--- config.mk ---
export PLATFORM = asap7
export DESIGN_NAME = inv_sub_bytes_iter
export DESIGN_NICKNAME = d
export VERILOG_FILES = /design/src/rtl/inv_sub_bytes_iter.sv
export SDC_FILE = /design/constraint.sdc
export NUM_CORES = 1
export LEC_CHECK = 0
export ABC_AREA = 0
export BUFFER_PORTS_ARGS = -buffer_cell BUFx3_ASAP7_75t_R
export CORE_MARGIN = 1
export CORE_UTILIZATION = 37
export CORNER = WC
export CTS_BUF_LIST = BUFx8_ASAP7_75t_R
export CTS_CLUSTER_DIAMETER = 40
export DETAILED_ROUTE_END_ITERATION = 12
export GPL_ROUTABILITY_DRIVEN = 0
export GPL_TIMING_DRIVEN = 0
export SETUP_SLACK_MARGIN = 50.0
export SYNTH_ARGS = -nofsm -noshare
export SYNTH_HDL_FRONTEND = slang
export SYNTH_HIERARCHICAL = 1
export SYNTH_MINIMUM_KEEP_SIZE = 0
export SYNTH_SLANG_ARGS = --single-unit
--- constraint.sdc ---
# times in ps, capacitances in fF
create_clock -name clk -period 1710 [get_ports clk]
set_clock_uncertainty 5 [all_clocks]
set_input_delay 0 -clock clk [delete_from_list [all_inputs] [get_ports clk]]
set_output_delay 0 -clock clk [all_outputs]
set_load 3 [all_outputs]
--- src/rtl/inv_sub_bytes_iter.sv ---
// ---------------------------------------------------------------------------
// inv_sub_bytes_iter : iterative AES InvSubBytes, LANES bytes per cycle
// Rev 1.0
// ---------------------------------------------------------------------------
`default_nettype none

module inv_s_box (
    input  logic [7:0] value,
    output logic [7:0] result
);
    // Row r of the FIPS-197 inverse S-box occupies one 32-digit group below.
    localparam logic [2047:0] INV_SBOX = {
        128'h52096ad53036a538bf40a39e81f3d7fb, 128'h7ce339829b2fff87348e4344c4dee9cb,
        128'h547b9432a6c2233dee4c950b42fac34e, 128'h082ea16628d924b2765ba2496d8bd125,
        128'h72f8f66486689816d4a45ccc5d65b692, 128'h6c704850fdedb9da5e154657a78d9d84,
        128'h90d8ab008cbcd30af7e45805b8b34506, 128'hd02c1e8fca3f0f02c1afbd0301138a6b,
        128'h3a9111414f67dcea97f2cfcef0b4e673, 128'h96ac7422e7ad3585e2f937e81c75df6e,
        128'h47f11a711d29c5896fb7620eaa18be1b, 128'hfc563e4bc6d279209adbc0fe78cd5af4,
        128'h1fdda8338807c731b11210592780ec5f, 128'h60517fa919b54a0d2de57a9f93c99cef,
        128'ha0e03b4dae2af5b0c8ebbb3c83539961, 128'h172b047eba77d626e169146355210c7d
    };

    logic [10:0] bit_idx;

    assign bit_idx = 11'd2047 - {value, 3'b000};
    assign result  = INV_SBOX[bit_idx -: 8];
endmodule

module inv_sub_bytes_iter #(
    parameter int LANES = 4
) (
    input  logic         clk,
    input  logic         rst,
    input  logic         in_valid,
    output logic         in_ready,
    input  logic [127:0] in_state,
    output logic         out_valid,
    input  logic         out_ready,
    output logic [127:0] out_state,
    output logic         busy
);
    localparam int PASSES = 16 / LANES;
    localparam int CW     = (PASSES > 1) ? $clog2(PASSES) : 1;

    if ((LANES < 1) || (LANES > 16) || ((16 % LANES) != 0)) begin : g_bad_lanes
        $error("inv_sub_bytes_iter: LANES must divide 16");
    end

    typedef enum logic [1:0] {
        IDLE = 2'd0,
        SUB  = 2'd1,
        DONE = 2'd2
    } state_t;

    state_t          state;
    state_t          next_state;
    logic [CW-1:0]   cnt;
    logic [7:0]      buf_q    [16];
    logic [7:0]      lane_in  [LANES];
    logic [7:0]      lane_out [LANES];
    logic [4:0]      base;
    logic            accept;
    logic            last_pass;

    assign base      = 5'(cnt) * 5'(LANES);
    assign accept    = in_valid && in_ready;
    assign last_pass = (cnt == CW'(PASSES - 1));

    for (genvar l = 0; l < LANES; l++) begin : g_lane
        assign lane_in[l] = buf_q[4'(base + 5'(l))];
        inv_s_box u_sbox (
            .value  (lane_in[l]),
            .result (lane_out[l])
        );
    end

    for (genvar b = 0; b < 16; b++) begin : g_out
        assign out_state[127-8*b -: 8] = buf_q[b];
    end

    always_ff @(posedge clk) begin
        if (rst) begin
            state <= IDLE;
        end else begin
            state <= next_state;
        end
    end

    always_comb begin
        next_state = state;
        in_ready   = 1'b0;
        out_valid  = 1'b0;
        busy       = 1'b0;
        case (state)
            IDLE: begin
                in_ready = !rst;
                if (in_valid && !rst) begin
                    next_state = SUB;
                end
            end
            SUB: begin
                busy = 1'b1;
                if (last_pass) begin
                    next_state = DONE;
                end
            end
            DONE: begin
                busy      = 1'b1;
                out_valid = 1'b1;
                if (out_ready) begin
                    next_state = IDLE;
                end
            end
            default: next_state = IDLE;
        endcase
    end

    // Substituted lanes are written back in place, so the buffer doubles as the output register.
    always_ff @(posedge clk) begin
        if (rst) begin
            cnt <= '0;
            for (int b = 0; b < 16; b++) begin
                buf_q[b] <= 8'h00;
            end
        end else if (accept) begin
            cnt <= '0;
            for (int b = 0; b < 16; b++) begin
                buf_q[b] <= in_state[127-8*b -: 8];
            end
        end else if (state == SUB) begin
            for (int l = 0; l < LANES; l++) begin
                buf_q[4'(base + 5'(l))] <= lane_out[l];
            end
            cnt <= last_pass ? '0 : cnt + 1'b1;
        end
    end
endmodule

`default_nettype wire
==> results.toml <==
[outcome]
outcome = "finished, final reports clean"

[synth]
synth_ff_type = "DFFHQNx1"
yosysWarnings = 36
synth_top_area_frac = 0.120
synthTopCellsByCount = "AO21x1, BUFx2, NAND2x1, AND2x2, OA21x2"
ys_ff_latch = 134
synthArstFlopShare = 0
syn_nets = 3135
synth_most_common_cell = "AO21x1"
ys_seq_area_frac = 0.120
yosys.area.top_type = "DFFHQNx1"
synth_area_leaders = "DFFHQNx1, AO21x1, AO221x1"
ys_types = 44
synth_cells = 3003
synth_area_um2 = 326
postSynthAreaPerCell_um2 = 0.109

[critical_path]
crit_end = "buf_q[9][2]"
crit_fanout = 10
cp.required_ps = 1795
ff2ff_path_depth = 15
cp-start-kind = "flip-flop"
r2r-start = "cnt[1]"
path_cells = "BUFx2 -> BUFx2 -> BUFx2 -> AO21x1 -> AO21x1 -> BUFx6f -> BUFx6f -> XNOR2x2 -> AO21x1 -> AO21x1 -> AO221x1 -> AO22x1 -> AO221x1 -> AO222x2 -> BUFx2"
cp.arrival_ps = 1024
critPathCaptureType = "flip-flop"
rr_endpoint = "buf_q[9][2]"
reg2reg_slack_ps = 771
path_class = "reg -> reg"
timing.critical_path.from = "cnt[1]"
cp_slowest_cell = "DFFHQNx1"
critPathMaxStageDelay_ps = 85

[sta]
slew_violations = 0
fin_crit_ps = 939
hold_viol = 0
worst_pin_slew_ps = 155
setup_violations = 0
setup_tns_ps = 0
fin_crit_sh = 0.549
slew-limit-headroom = 0.516
max_freq_ghz = 1.06
rsz0062_at_grt = "no"

[route]
drcViolationCount = 0
first_pass_iters = 5
detail-route-antenna-nets = 0
vias = 38455
avgViaCountPerCell = 9.95
wl_per_cell_um = 4.07
wl_mm = 15.7
drt_iter0_drc = 1430

[clock_tree]
clk_latency_ps = 98
cts_resized = 0
cts_setup_buffers = 0
cts_sinks = 134
clockBufferDepth = 2
cts-buffers-inserted = 17
cts_tree = "built"
cts-root-buf = "BUFx8"
clk_pin_slew_ps = 26
cts_htree_levels = 4
holdBufCountCts = 286

[global_route]
grt_pass1_vias = 31899
grt_max_degree = 17
track_usage = 0.179
globalRoute.totalOverflow = 0
grt_pass1_wl_mm = 21.5

[floorplan]
dieArea_um2 = 1000
boundaryPins = 263
core-area_um2 = 872
start_util = 0.374
dieWidth_um = 31.7
die_h_um = 31.7
rows = 109

[finish]
drive_above_1_share = 0.513
n_antenna_cell = 0
final_nets = 3711
fin_area_um2 = 383
area_growth_syn_to_layout_pct = 17.5

[placement]
dpl-instance-area_um2 = 357
dpl.hpwl_mm = 11.6
portBuffers = 262

[power_and_ir_drop]
p_leak_nw = 5070
power.density_nw_per_um2 = 2220
ir_drop_v = 0.000727

[worst_hold_path]
hp-class = "in -> reg"

[flow_run]
cap_viol_max_count = 0
==> routing by layer <==
layer	share of wire	GRT usage	wire length, um	vias to the layer above
M1	-	-	-	12423
M2	0.28	0.369	4380	19139
M3	0.44	0.346	6880	5711
M4	0.21	0.0981	3340	1108
M5	0.067	0.0604	1060	66
M6	0.0031	0.000433	49	8
M7	0.0015	0.00244	23	-
==> state kept, by name, indices dropped and copies added (netlist names), named ones only <==
name	cells
buf_q	128
cnt	2
state	2
==> area by class of cell <==
| type | instances | area [um^2] |
|---|---|---|
| buffer | 433 | 36.3 |
| clock buffer | 18 | 3.15 |
| clock inverter | 14 | 1.65 |
| fill | 4544 | 489 |
| inverter | 183 | 8.24 |
| multi-input combinational | 2253 | 243 |
| sequential | 134 | 39.1 |
| tap | 273 | 7.96 |
| timing repair buffer | 557 | 44.4 |
==> critical path: cells and delay by family (launching register included) <==
kind / cells / cell delay [ps]
compound gates: 8 / 426
xor+xnor: 1 / 57
buf+inv: 6 / 343
flops: 1 / 85
==> power breakdown <==
part           total, mW  leakage [nW]  switching [mW]  internal [mW]
clock network     0.0652          78.9          0.0340         0.0311
registers         0.0914           368         0.00461         0.0865
logic              0.693          4620           0.376          0.313
total              0.850          5070           0.415          0.430
==> cells in the final DEF, fill, tap and decap left out, types with 13 or more instances in the layout <==
cell / count
BUFx2: 596
AO21x1: 396
BUFx3: 347
NAND2x1: 242
AND2x2: 193
OA21x2: 176
INVx1: 171
OA211x2: 164
AO221x1: 152
DFFHQNx1: 134
AO32x1: 120
NOR2x1: 100
OR3x1: 95
OR2x2: 92
AO222x2: 92
AND3x1: 89
OAI21x1: 56
AOI21x1: 51
BUFx6f: 31
OR4x1: 29
AND4x1: 29
OA222x2: 24
BUFx8: 18
AOI22x1: 16
AOI221x1: 16
XNOR2x2: 16
OR5x1: 16
XOR2x2: 13
==> worst min path at each step <==
stage	slack, ps	from	depth (start not counted)	end
after floorplan	12	rst	2	state[0]
after global placement	45	rst	3	state[0]
after detailed placement	45	rst	3	state[0]
after CTS	0.1	in_state[111]	4	buf_q[2][7]
after global routing	0.3	in_state[107]	4	buf_q[2][3]
final	0.9	rst	5	cnt[0]
==> through the flow <==
stage | hold WS [ps] | worst slack (ps) | util | total power, mW | cells
after floorplan | 12.2 | 971 | - | 0.613 | 3003
after global placement | 44.5 | 799 | 0.409 | 0.755 | 3538
after detailed placement | 44.8 | 805 | 0.409 | 0.747 | 3538
after CTS | 0.113 | 795 | 0.439 | 0.824 | 3856
after global routing | 0.286 | 759 | 0.439 | 0.857 | 3865
final | 0.862 | 771 | 0.439 | 0.850 | 3865
==> cells by family after synthesis <==
logic type | share of synthesized area
AOI/OAI and AO/OA | 0.479
and+or+nand+nor | 0.249
buffers and inverters | 0.137
DFF | 0.120
xor gates and xnor gates | 0.0143
adders and majority gates | 0.00161
Power figures use the tool's default switching activity.
